### config.mk
export PLATFORM = ihp-sg13g2
export DESIGN_NAME = if_id_queue
export DESIGN_NICKNAME = d
export VERILOG_FILES = /design/src/rtl/if_id_queue.sv
export SDC_FILE = /design/constraint.sdc
export NUM_CORES = 1
export LEC_CHECK = 0
export BUFFER_PORTS_ARGS = -buffer_cell sg13g2_buf_1
export CAP_MARGIN = 20
export CORE_MARGIN = 20
export CORE_UTILIZATION = 35
export CTS_BUF_LIST = sg13g2_buf_4
export DETAILED_ROUTE_END_ITERATION = 10
export GPL_ROUTABILITY_DRIVEN = 0
export PLACE_DENSITY = 0.55
export RECOVER_POWER = 25
export SYNTH_ARGS = -nofsm -noshare
export SYNTH_HDL_FRONTEND = slang
export SYNTH_SLANG_ARGS = --single-unit
export TNS_END_PERCENT = 1
### constraint.sdc
create_clock -name clk -period 2.4 [get_ports clk]
set_clock_uncertainty 0.1 [all_clocks]
set_input_delay 0.48 -clock clk [delete_from_list [all_inputs] [get_ports clk]]
set_output_delay 0.48 -clock clk [all_outputs]
set_load 0.02 [all_outputs]
### src/rtl/if_id_queue.sv
// Fetch-to-decode instruction queue: buffers {pc, instr} pairs with valid/ready on both sides.
// Optional IFID_BUBBLE_NOP_EN presents pc=0 / addi x0,x0,0 on the outputs whenever the queue is empty.
module if_id_queue #(
    parameter int WIDTH = 32,
    parameter int ILEN  = 32,
    parameter int DEPTH = 2
) (
    input  logic                       clk,
    input  logic                       reset,
    input  logic                       flush,
    input  logic                       in_valid,
    input  logic [WIDTH-1:0]           in_pc,
    input  logic [ILEN-1:0]            in_instr,
    output logic                       in_ready,
    output logic                       fetch_halt,
    output logic                       out_valid,
    output logic [WIDTH-1:0]           out_pc,
    output logic [ILEN-1:0]            out_instr,
    input  logic                       out_ready,
    output logic [$clog2(DEPTH):0]     level
);
    localparam int AW = $clog2(DEPTH);
    localparam logic [AW:0] FULL_COUNT = (AW+1)'(DEPTH);
    localparam logic [AW:0] ONE_COUNT  = (AW+1)'(1);
    localparam logic [AW-1:0] ONE_PTR  = AW'(1);

    logic [WIDTH-1:0] pc_mem    [DEPTH];
    logic [ILEN-1:0]  instr_mem [DEPTH];
    logic [AW-1:0]    rd_ptr_reg;
    logic [AW-1:0]    wr_ptr_reg;
    logic [AW:0]      count_reg;
    logic [AW:0]      count_next;
    logic             push;
    logic             pop;

    // Status comes only from registered count, so no combinational path from in_valid/out_ready.
    assign in_ready   = (count_reg != FULL_COUNT);
    assign fetch_halt = ~in_ready;
    assign out_valid  = (count_reg != '0);
    assign level      = count_reg;

    assign push = in_valid & in_ready & ~flush;
    assign pop  = out_valid & out_ready & ~flush;

    always_comb begin
        count_next = count_reg;
        if (push && !pop) begin
            count_next = count_reg + ONE_COUNT;
        end else if (pop && !push) begin
            count_next = count_reg - ONE_COUNT;
        end
    end

    always_ff @(posedge clk) begin
        if (reset || flush) begin
            count_reg  <= '0;
            rd_ptr_reg <= '0;
            wr_ptr_reg <= '0;
        end else begin
            count_reg <= count_next;
            if (push) begin
                wr_ptr_reg <= wr_ptr_reg + ONE_PTR;
            end
            if (pop) begin
                rd_ptr_reg <= rd_ptr_reg + ONE_PTR;
            end
        end
    end

    // Storage is cleared on reset so the head reads as zero straight out of reset.
    always_ff @(posedge clk) begin
        if (reset) begin
            for (int i = 0; i < DEPTH; i++) begin
                pc_mem[i]    <= '0;
                instr_mem[i] <= '0;
            end
        end else if (push) begin
            pc_mem[wr_ptr_reg]    <= in_pc;
            instr_mem[wr_ptr_reg] <= in_instr;
        end
    end

`ifdef IFID_BUBBLE_NOP_EN
    localparam logic [ILEN-1:0] NOP_INSTR = ILEN'(32'h0000_0013);

    assign out_pc    = out_valid ? pc_mem[rd_ptr_reg]    : '0;
    assign out_instr = out_valid ? instr_mem[rd_ptr_reg] : NOP_INSTR;
`else
    assign out_pc    = pc_mem[rd_ptr_reg];
    assign out_instr = instr_mem[rd_ptr_reg];
`endif

endmodule

==> run_results.csv, run 1 <==
group,metric,value,unit
status,status,"complete, but fails checks",
status,violations,"fanout limit",
die,placementRows,48,
layout,syn_to_final_growth,21.2,%
clocking,clock-sinks,133,
yosys,synth_compound_area_frac,0.0528,
grt,grt_max_degree,17,
layout,register_area,6520,µm²
yosys,number_of_distinct_library_cell_variants_in_the_gate_level_netlist_after_synthesis,22,
flow_run,maxCapViolCount,0,
clocking,post_cts_sizing_count,0,
placed_design,dpl.hpwl,19.0,mm
setup_path,timing.critical_path.slowest_cell_delay,0.34,ns
layout,post_route_cells_drive_above_1_share,0.0588,
clocking,tritoncts,"built",
clocking,htree_levels,5,
timing,max_freq,0.483,GHz
pwr,cellPowerDensity,320,nW/µm²
layout,postLayoutCellArea,14900,µm²
routing,vias_per_cell,5.25,
yosys,yosys_most_used_dff,"sg13g2_dfrbpq_1",
timing,final_max_slew_viol_count,0,
clocking,postCtsSetupBuffers,0,
die,start_util,0.362,
timing,transition_time_of_the_tightest_slew_check_pin,0.358,ns
grt,grt_antenna_before_repair,0,
clocking,inserted_clock_buffers,49,
setup_path,setup.worst_path.class,"reg -> out",
timing,grt_setup_unrepaired,"no",
routing,drtPass1Iterations,4,
clocking,clk_latency,0.39,ns
timing,setup_tns,0,ns
setup_path,worstPathArrival,1.49,ns
layout,fillers,2067,
timing,timing.final.crit_period,2.07,ns
clocking,clk_tree_root_cell,"sg13g2_buf_4",
yosys,per_instance_average_area_after_synthesis,20.2,µm²
setup_path,critical_path.cell_chain,"buf_4 -> buf_1 -> mux2_1 -> buf_1",
clocking,post_cts_hold_buffer_count,0,
yosys,syn-instance-count,606,
routing,vias,4996,
die,die_w,227,µm
die,die-height,227,µm
yosys,synth_largest_type_area_fraction,0.531,
grt,first_global_vias,5662,
clocking,clk_path_buf_depth,3,
placed_design,placedInstanceArea,14100,µm²
pwr,peakVddDrop,5.24,mV
layout,total_number_of_nets_in_the_final_design,1018,
yosys,synth_top_cells_by_area,"sg13g2_dfrbpq_1 53%, sg13g2_mux2_1 19%, sg13g2_nand4_1 5.8%",
timing,finalCritPeriodShare,0.862,
layout,antennaDiodeCount,0,
routing,antenna_left,0,
yosys,post_synth_xor_area_fraction,0.00118,
yosys,synthDominantAreaCellType,"sg13g2_dfrbpq_1",
timing,fanout_violations,1,
routing,drt_wl_total,24.3,mm
setup_path,setup.worst_path.start_class,"flip-flop",
yosys,post_synth_most_frequent_cells,"133 x sg13g2_dfrbpq_1, 129 x sg13g2_mux2_1, 67 x sg13g2_nand2b_1, 66 x sg13g2_o21ai_1, 65 x sg13g2_nand4_1",
timing,timing.slew.headroom,0.857,
timing,final_hold_viol_count,0,
yosys,yosys-mux-area-fraction,0.191,
pwr,cellLeakagePower,1250,nW
setup_path,timing.critical_path.buf_inv,3,
die,fp.coreArea,33900,µm²
routing,wl_per_cell,25.5,µm
setup_path,worst-r2r-setup-slack,0.72,ns
timing,finalSetupViolations,0,
die,n_tap_cell,0,
yosys,library_cell_with_the_highest_instance_count_after_synthesis,"sg13g2_dfrbpq_1",
yosys,synth_area,12300,µm²
yosys,synth.ff_latch_count,133,
yosys,yosys.area_share.simple,0.165,
yosys,ys.warnings.count,1,
grt,aggregate_global_routing_overflow,0,
layout,instances_no_fill,952,
setup_path,critical-path-top-cell-by-count,"sg13g2_buf_1",
yosys,dominant_combinational_cell_family_by_area_after_synthesis,"multiplexers",
clocking,clk_pin_slew,0.04,ns
worst_hold_path,holdCritPathClass,"in -> reg",
layout,multiInputGateArea,5010,µm²
routing,number_of_drc_markers_in_iteration_0,133,
setup_path,worst_setup_path_end_kind,"output port",
setup_path,cp_max_fo,8,
die,top_level_ports,138,
yosys,ys_seq_area_frac,0.531,
placed_design,port_buffers,137,
setup_path,critical_path_required,1.82,ns
setup_path,cp_slowest_cell,"sg13g2_dfrbpq_1",
placed_design,place.detailed.instances,898,
grt,grt_pass1_wl,37.6,mm
routing,post-route-drc-count,0,
die,floorplan.die_area,51600,µm²
grt,gr-usage-all-layers,0.0639,
setup_path,timing.critical_path.max_delay_family,"buffers and inverters",
==> report_power, final <==
group / internal, mW / total, mW / switching (mW)
combinational: 0.129 / 0.313 / 0.183
sequential: 3.08 / 3.10 / 0.0243
clock: 0.749 / 1.34 / 0.587
==> worst min-delay path, cell delays in order <==
cell            delay (ns)
sg13g2_buf_1          0.06
sg13g2_nand4_1        0.04
sg13g2_o21ai_1        0.04
==> cell usage in the layout, fill, tap and decap left out <==
cell and count:
sg13g2_inv_1 7, sg13g2_a21o_1 1, sg13g2_tiehi 133, sg13g2_buf_1 214, sg13g2_buf_2 6, sg13g2_nor2_1 4, sg13g2_and2_1 1, sg13g2_a21oi_1 4
sg13g2_xor2_1 1, sg13g2_nor3_1 1, sg13g2_mux2_1 129, sg13g2_nand2b_1 67, sg13g2_nand3b_1 2, sg13g2_nand3_1 1, sg13g2_dfrbpq_1 133, sg13g2_nor4_1 1
sg13g2_nor2b_1 64, sg13g2_o21ai_1 66, sg13g2_nand4_1 65, sg13g2_or2_1 2, sg13g2_buf_4 50
==> final cells by class <==
class,instances,area share
multi-input cells,409,0.337
clock buffers,49,0.0479
flip-flops and latches,133,0.438
inverters,2,0.000733
clock inverters,5,0.00183
tie cells,133,0.0649
repair buffers,221,0.109
==> kinds of logic after synthesis <==
logic type,after synthesis
multiplexers,129
XOR/XNOR,1
flip-flops,133
buffers and inverters,63
other,1
AND/OR/NAND/NOR,208
AO/OA/AOI/OAI,71
==> stage by stage <==
| step | setup WS, ns | hold slack [ns] | utilization | total power [mW] |
|---|---|---|---|---|
| finish | 0.332 | 0.162 | 0.439 | 4.75 |
| global placement | 0.568 | 0.190 | 0.418 | 3.45 |
| detailed placement | 0.514 | 0.194 | 0.418 | 3.45 |
| floorplan | 1.02 | 0.177 | - | 3.35 |
| global route | 0.137 | 0.117 | 0.439 | 4.95 |
| CTS | 0.242 | 0.136 | 0.439 | 4.79 |
==> path summary, 6_finish.rpt <==
path,cells past startpoint,start,to
setup reg to reg,6,level[0],pc_mem[0][28]
setup / recovery,4,flip-flop,out_pc[20]
hold reg to reg,2,instr_mem[0][6],instr_mem[0][6]
hold / removal,3,in_instr[28],instr_mem[0][28]
==> per-layer routing <==
metal	GRT usage	wire, µm	vias to the layer above
Metal4	0	179	0
Metal2	0.139	11700	2170
Metal5	0	0	-
Metal1	-	-	2800
Metal3	0.119	12300	26
No activity file was read; power rests on OpenSTA's default activity.
==> run 2, diff against run 1 <==
--- a/config.mk
+++ b/config.mk
@@ -5,7 +5,7 @@
 export SDC_FILE = /design/constraint.sdc
 export NUM_CORES = 1
 export LEC_CHECK = 0
-export BUFFER_PORTS_ARGS = -buffer_cell sg13g2_buf_1
+export BUFFER_PORTS_ARGS = -buffer_cell sg13g2_buf_2
 export CAP_MARGIN = 20
 export CORE_MARGIN = 20
 export CORE_UTILIZATION = 35
==> run 2 against run 1 <==
The flow still finishes with violations (fanout limit). Die area unchanged. Core utilization up 0.91 points. Cell count up 1.2%. Combinational power up 9.3%. Critical endpoint is now out_instr[20]. Register-to-register slack worse by 0.23 ns. Power up 0.72%. Via count up 3.1%. Clock power about the same. First-iteration DRC count up 14%.
==> run_results.csv, run 2 (synthesized netlist as in run 1, its figures left out) <==
group,metric,value,unit
layout,mostFrequentLayoutCell,"sg13g2_buf_2",
layout,post_route_cells_drive_above_1_share,0.192,
routing,dr_wl_metal3,12.6,mm
clocking,tritoncts,"built",
grt,grt_max_degree,17,
die,fp.coreArea,33900,µm²
clocking,clk_tree_root_cell,"sg13g2_buf_4",
routing,number_of_drc_markers_in_iteration_0,152,
setup_path,timing.critical_path.buf_inv,4,
timing,max_freq,0.511,GHz
setup_path,setup.worst_path.start_class,"flip-flop",
clocking,clk_path_buf_depth,3,
clocking,inserted_clock_buffers,49,
setup_path,worstPathArrival,1.38,ns
placed_design,dpl.hpwl,19.5,mm
timing,timing.slew.headroom,0.738,
timing,transition_time_of_the_tightest_slew_check_pin,0.658,ns
layout,instances_no_fill,963,
setup_path,cp_max_fo,8,
die,die-height,227,µm
placed_design,port_buffers,137,
die,top_level_ports,138,
setup_path,critical_path_required,1.82,ns
layout,total_number_of_nets_in_the_final_design,1029,
die,start_util,0.362,
setup_path,critical_path.cell_chain,"buf_2 -> buf_1 -> buf_1 -> mux2_1 -> buf_2",
routing,metal4_wirelength,163,µm
routing,vias_per_cell,5.35,
die,placementRows,48,
layout,fillers,2073,
die,die_w,227,µm
setup_path,setup.worst_path.class,"reg -> out",
clocking,postCtsSetupBuffers,0,
pwr,peakVddDrop,4.00,mV
grt,first_global_vias,5843,
setup_path,worst_setup_path_end_kind,"output port",
routing,metal2Wirelength,12.6,mm
routing,drt_wl_total,25.3,mm
layout,syn_to_final_growth,23.7,%
layout,layout_common_cells,"136 x sg13g2_buf_2, 133 x sg13g2_dfrbpq_1, 133 x sg13g2_tiehi, 129 x sg13g2_mux2_1, 96 x sg13g2_buf_1",
clocking,post_cts_hold_buffer_count,0,
grt,gr-usage-all-layers,0.0663,
placed_design,placement.setup.worst_slack,0.554,ns
timing,final_hold_viol_count,0,
pwr,fin_total_pwr,4.79,mW
routing,wl_per_cell,26.3,µm
setup_path,timing.critical_path.max_delay_family,"buffers and inverters",
die,floorplan.die_area,51600,µm²
routing,antenna_left,0,
pwr,cellLeakagePower,1230,nW
die,n_tap_cell,0,
setup_path,cp_slowest_cell,"sg13g2_buf_1",
status,status,"complete, but fails checks",
grt,grt_pass1_wl,39.2,mm
timing,final_max_slew_viol_count,0,
timing,timing.final.crit_period,1.96,ns
routing,vias,5151,
worst_hold_path,holdCritPathClass,"in -> reg",
timing,setup_slack,0.443,ns
status,violations,"fanout limit",
routing,drtPass1Iterations,4,
layout,antennaDiodeCount,0,
grt,aggregate_global_routing_overflow,0,
setup_path,timing.critical_path.slowest_cell_delay,0.22,ns
timing,grt_setup_unrepaired,"no",
timing,finalCritPeriodShare,0.815,
clocking,htree_levels,5,
clocking,post_cts_sizing_count,0,
timing,fanout_violations,1,
clocking,clk_pin_slew,0.04,ns
layout,final_core_utilization,0.448,
grt,grt_antenna_before_repair,0,
routing,post-route-drc-count,0,
pwr,cellPowerDensity,316,nW/µm²
placed_design,place.detailed.instances,909,
clocking,clk_latency,0.37,ns
flow_run,maxCapViolCount,0,
timing,finalSetupViolations,0,
clocking,clock-sinks,133,
timing,setup_tns,0,ns
[run 2: cell count changes in the layout (fill, tap and decap cells not counted)]
| cell | change |
|---|---|
| sg13g2_buf_1 | -118 |
| sg13g2_buf_2 | +130 |
| sg13g2_buf_4 | -1 |
[run 2: tightest hold or removal path: stages]
cell and delay [ns]:
sg13g2_buf_2 0.06, sg13g2_nand4_1 0.04, sg13g2_o21ai_1 0.04
[run 2: metal layers]
metal / track usage / share of wire
Metal4: 0 / 0.0064
Metal2: 0.146 / 0.50
Metal5: 0 / 0
Metal3: 0.121 / 0.50
[run 2: cell type report]
cell class              instances  area [µm²]  share of cell area
tie cells                     133         965              0.0636
clock buffers                  49         711              0.0469
multi-input cells             409        5010               0.330
repair buffers                232        1930               0.127
flip-flops and latches        133        6520               0.429
clock inverters                 5        27.2             0.00179
inverters                       2        10.9            0.000718
[run 2: worst paths after layout]
kind,start,endpoint,slack [ns],depth (start not counted)
worst max register to register,level[0],pc_mem[0][27],0.49,6
worst max-delay path,flip-flop,out_instr[20],0.44,5
worst min-delay path,in_pc[30],pc_mem[0][30],0.18,3
worst min register to register,instr_mem[0][27],instr_mem[0][27],0.20,2
[run 2: through the flow]
stage                     cell area (µm²)  hold slack [ns]
after floorplan                     13200            0.177
after global placement              14500            0.190
after detailed placement            14500            0.191
after CTS                           15200            0.145
after global routing                15200            0.126
final                               15200            0.176
[run 2: power breakdown]
group | switching [mW] | internal, mW | total, mW
clock network | 0.594 | 0.750 | 1.34
registers | 0.0227 | 3.08 | 3.10
logic | 0.190 | 0.152 | 0.342
==> run 3, diff against run 2 <==
--- a/config.mk
+++ b/config.mk
@@ -5,6 +5,7 @@
 export SDC_FILE = /design/constraint.sdc
 export NUM_CORES = 1
 export LEC_CHECK = 0
+export ABC_AREA = 1
 export BUFFER_PORTS_ARGS = -buffer_cell sg13g2_buf_2
 export CAP_MARGIN = 20
 export CORE_MARGIN = 20
@@ -12,7 +13,7 @@
 export CTS_BUF_LIST = sg13g2_buf_4
 export DETAILED_ROUTE_END_ITERATION = 10
 export GPL_ROUTABILITY_DRIVEN = 0
-export PLACE_DENSITY = 0.55
+export PLACE_DENSITY = 0.57
 export RECOVER_POWER = 25
 export SYNTH_ARGS = -nofsm -noshare
 export SYNTH_HDL_FRONTEND = slang
==> constraint.sdc (replaced) <==
create_clock -name clk -period 1.73 [get_ports clk]
set_clock_uncertainty 0.1 [all_clocks]
set_input_delay 0.346 -clock clk [delete_from_list [all_inputs] [get_ports clk]]
set_output_delay 0.346 -clock clk [all_outputs]
set_load 0.02 [all_outputs]
==> run 3 against run 2 <==
Synthesized cell count up 9.7%. Non-clock buffer count up 35. Wire length down 3.0%. Critical endpoint is now out_instr[10]. Die area down 1.5%. The run still ends with fanout limit unresolved. Area after synthesis down 1.8%. Clock power up 40%. Global-route usage down 0.22 points. Cell count up 12%. Worst setup slack worse by 0.33 ns.
==> run_results.csv, run 3 <==
group,metric,value,unit
status,status,"complete, but fails checks",
status,violations,"fanout limit",
grt,grt_antenna_before_repair,0,
layout,antennaDiodeCount,0,
pwr,combPwrFrac,0.082,
routing,wl_per_cell,22.8,µm
yosys,syn-instance-count,665,
pwr,cellLeakagePower,1200,nW
worst_hold_path,min_path_cells,3,
die,placementRows,48,
clocking,clock-sinks,133,
yosys,synth_area,12000,µm²
routing,drtPass1Iterations,4,
grt,grt_max_degree,17,
pwr,share_of_total_power_in_sequential_cells,0.640,
worst_hold_path,holdCritPathClass,"in -> reg",
clocking,tritoncts,"built",
pwr,peakVddDrop,7.62,mV
timing,finalCritPeriodShare,0.934,
setup_path,worstPathArrival,1.17,ns
clocking,inserted_clock_buffers,49,
clocking,clk_pin_slew,0.04,ns
layout,syn_to_final_growth,31.5,%
routing,drt_wl_total,24.5,mm
timing,timing.final.crit_period,1.62,ns
yosys,per_instance_average_area_after_synthesis,18.1,µm²
clocking,clk_path_buf_depth,3,
placed_design,port_buffers,137,
routing,antenna_left,0,
timing,final_max_slew_viol_count,0,
die,n_tap_cell,0,
yosys,post_synth_most_frequent_cells,"133 x sg13g2_dfrbpq_1, 121 x sg13g2_nand2_2, 79 x sg13g2_nand2_1, 74 x sg13g2_inv_1, 68 x sg13g2_nand3_1",
routing,vias_per_cell,4.71,
timing,timing.slew.headroom,0.897,
yosys,library_cell_with_the_highest_instance_count_after_synthesis,"sg13g2_dfrbpq_1",
timing,setup_tns,0,ns
routing,vias,5071,
setup_path,cp_max_fo,8,
layout,mostFrequentLayoutCell,"sg13g2_buf_2",
setup_path,ff2ff_path_depth,9,
pwr,clock_power_share,0.278,
die,fp.coreArea,33600,µm²
yosys,synth_largest_type_area_fraction,0.541,
grt,grt_pass1_wl,37.3,mm
pwr,cellPowerDensity,426,nW/µm²
yosys,synth.ff_latch_count,133,
timing,grt_setup_unrepaired,"yes",
yosys,yosys_most_used_dff,"sg13g2_dfrbpq_1",
timing,max_freq,0.619,GHz
setup_path,critical_path_required,1.28,ns
pwr,fin_total_pwr,6.74,mW
setup_path,setup.worst_path.class,"reg -> out",
pwr,power.switching_fraction,0.172,
die,start_util,0.358,
routing,post-route-drc-count,0,
die,floorplan.die_area,50900,µm²
placed_design,place.detailed.instances,964,
flow_run,maxCapViolCount,0,
clocking,clk_latency,0.38,ns
pwr,internal_power,5.58,mW
layout,instances_no_fill,1076,
grt,first_global_vias,5560,
layout,total_number_of_nets_in_the_final_design,1142,
routing,number_of_drc_markers_in_iteration_0,152,
yosys,ys.warnings.count,1,
routing,dr_wl_metal3,11.1,mm
setup_path,worst_setup_path_end_kind,"output port",
timing,transition_time_of_the_tightest_slew_check_pin,0.258,ns
yosys,synth_top_cells_by_area,"sg13g2_dfrbpq_1 54%, sg13g2_nand2_2 11%, sg13g2_mux2_1 9.6%",
clocking,htree_levels,5,
grt,gr-usage-all-layers,0.0641,
setup_path,setup.worst_path.start_class,"flip-flop",
timing,final_hold_viol_count,0,
die,die-height,226,µm
timing,finalSetupViolations,0,
yosys,number_of_distinct_library_cell_variants_in_the_gate_level_netlist_after_synthesis,23,
die,die_w,226,µm
timing,fanout_violations,1,
clocking,clk_tree_root_cell,"sg13g2_buf_4",
routing,metal4_wirelength,103,µm
pwr,switching_power,1.16,mW
yosys,ys_seq_area_frac,0.541,
die,top_level_ports,138,
layout,post_route_cells_drive_above_1_share,0.299,
layout,layout_common_cells,"145 x sg13g2_buf_2, 133 x sg13g2_dfrbpq_1, 133 x sg13g2_tiehi, 120 x sg13g2_nand2_2, 80 x sg13g2_nand2_1",
routing,metal2Wirelength,13.4,mm
yosys,synthDominantAreaCellType,"sg13g2_dfrbpq_1",
grt,aggregate_global_routing_overflow,0,
placed_design,dpl.hpwl,18.9,mm
-- run 3: cell count changes in the layout (fill, tap and decap cells not counted), sizes merged, moves of 2 or more --
cell         change
nand2          +200
or2              -2
dlygate4sd3     +58
nand3b           -2
nand2b          -66
nor2b           -63
mux2            -65
nor2             +5
nand3           +67
inv             +73
a21oi            -2
nand4           -65
buf             -23
-- run 3: power by group through the flow --
| stage | logic [mW] | clock network [mW] | registers, mW |
|---|---|---|---|
| 2_1_floorplan | 0.311 | 0 | 4.35 |
| 3_3_place_gp | 0.477 | 0 | 4.36 |
| 3_5_place_dp | 0.479 | 0 | 4.36 |
| 4_1_cts | 0.482 | 1.93 | 4.31 |
| 5_1_grt | 0.612 | 2.08 | 4.32 |
| 6_report | 0.552 | 1.88 | 4.31 |
-- run 3: final timing paths --
kind         slack (ns)              end         start
max                0.11    out_instr[10]     flip-flop
min                0.05    pc_mem[0][16]     in_pc[16]
max reg2reg        0.17  instr_mem[0][4]      level[1]
min reg2reg        0.19     pc_mem[1][6]  pc_mem[1][6]
-- run 3: area by class of cell --
class                   count  area, µm²
repair buffers            267       2790
tie cells                 133        965
clock buffers              49        711
clock inverters             5       27.2
inverters                  75        414
multi-input cells         414       4410
flip-flops and latches    133       6520
fillers                  2016      17800
-- run 3: what timing repair did --
item                                    4_1_cts  5_1_grt
hold buffers                                  0       58
endpoints found under the hold margin         0       60
endpoints found under the setup margin       20       41
gates resized for setup                       5        5
setup buffers                                 0        0
-- run 3: cells by family (layout without fill, tap and decap cells) --
logic type,after synthesis,in the layout,share of synthesized area
buffers and inverters,117,396,0.0898
AOI/OAI and AO/OA,67,67,0.0509
xor gates and xnor gates,2,2,0.00241
DFF,133,133,0.541
muxes,64,64,0.0964
other,1,133,0.000603
and+or+nand+nor,281,281,0.219
-- run 3: metal layers --
layer,share of wire,global-route usage,vias up
Metal5,0,0,-
Metal4,0.0042,0,0
Metal3,0.45,0.108,18
Metal2,0.54,0.152,2135
Metal1,-,-,2918
-- run 3: through the flow --
| stage | setup slack, ns | hold slack (ns) | cell area, µm² | utilization |
|---|---|---|---|---|
| finish | 0.114 | 0.0458 | 15800 | 0.471 |
| global route | -0.00146 | 0.00128 | 15800 | 0.471 |
| CTS | 0.00445 | 0.00147 | 14900 | 0.444 |
| detailed placement | 0.156 | 0.182 | 14200 | 0.421 |
| global placement | 0.205 | 0.177 | 14200 | 0.421 |
| floorplan | 0.557 | 0.167 | 13000 | - |
-- run 3: worst max-delay path, stage by stage (launching register included) --
cell,delay [ns]
sg13g2_dfrbpq_1,0.20
sg13g2_buf_4,0.15
sg13g2_buf_4,0.15
sg13g2_mux2_1,0.18
sg13g2_buf_2,0.10
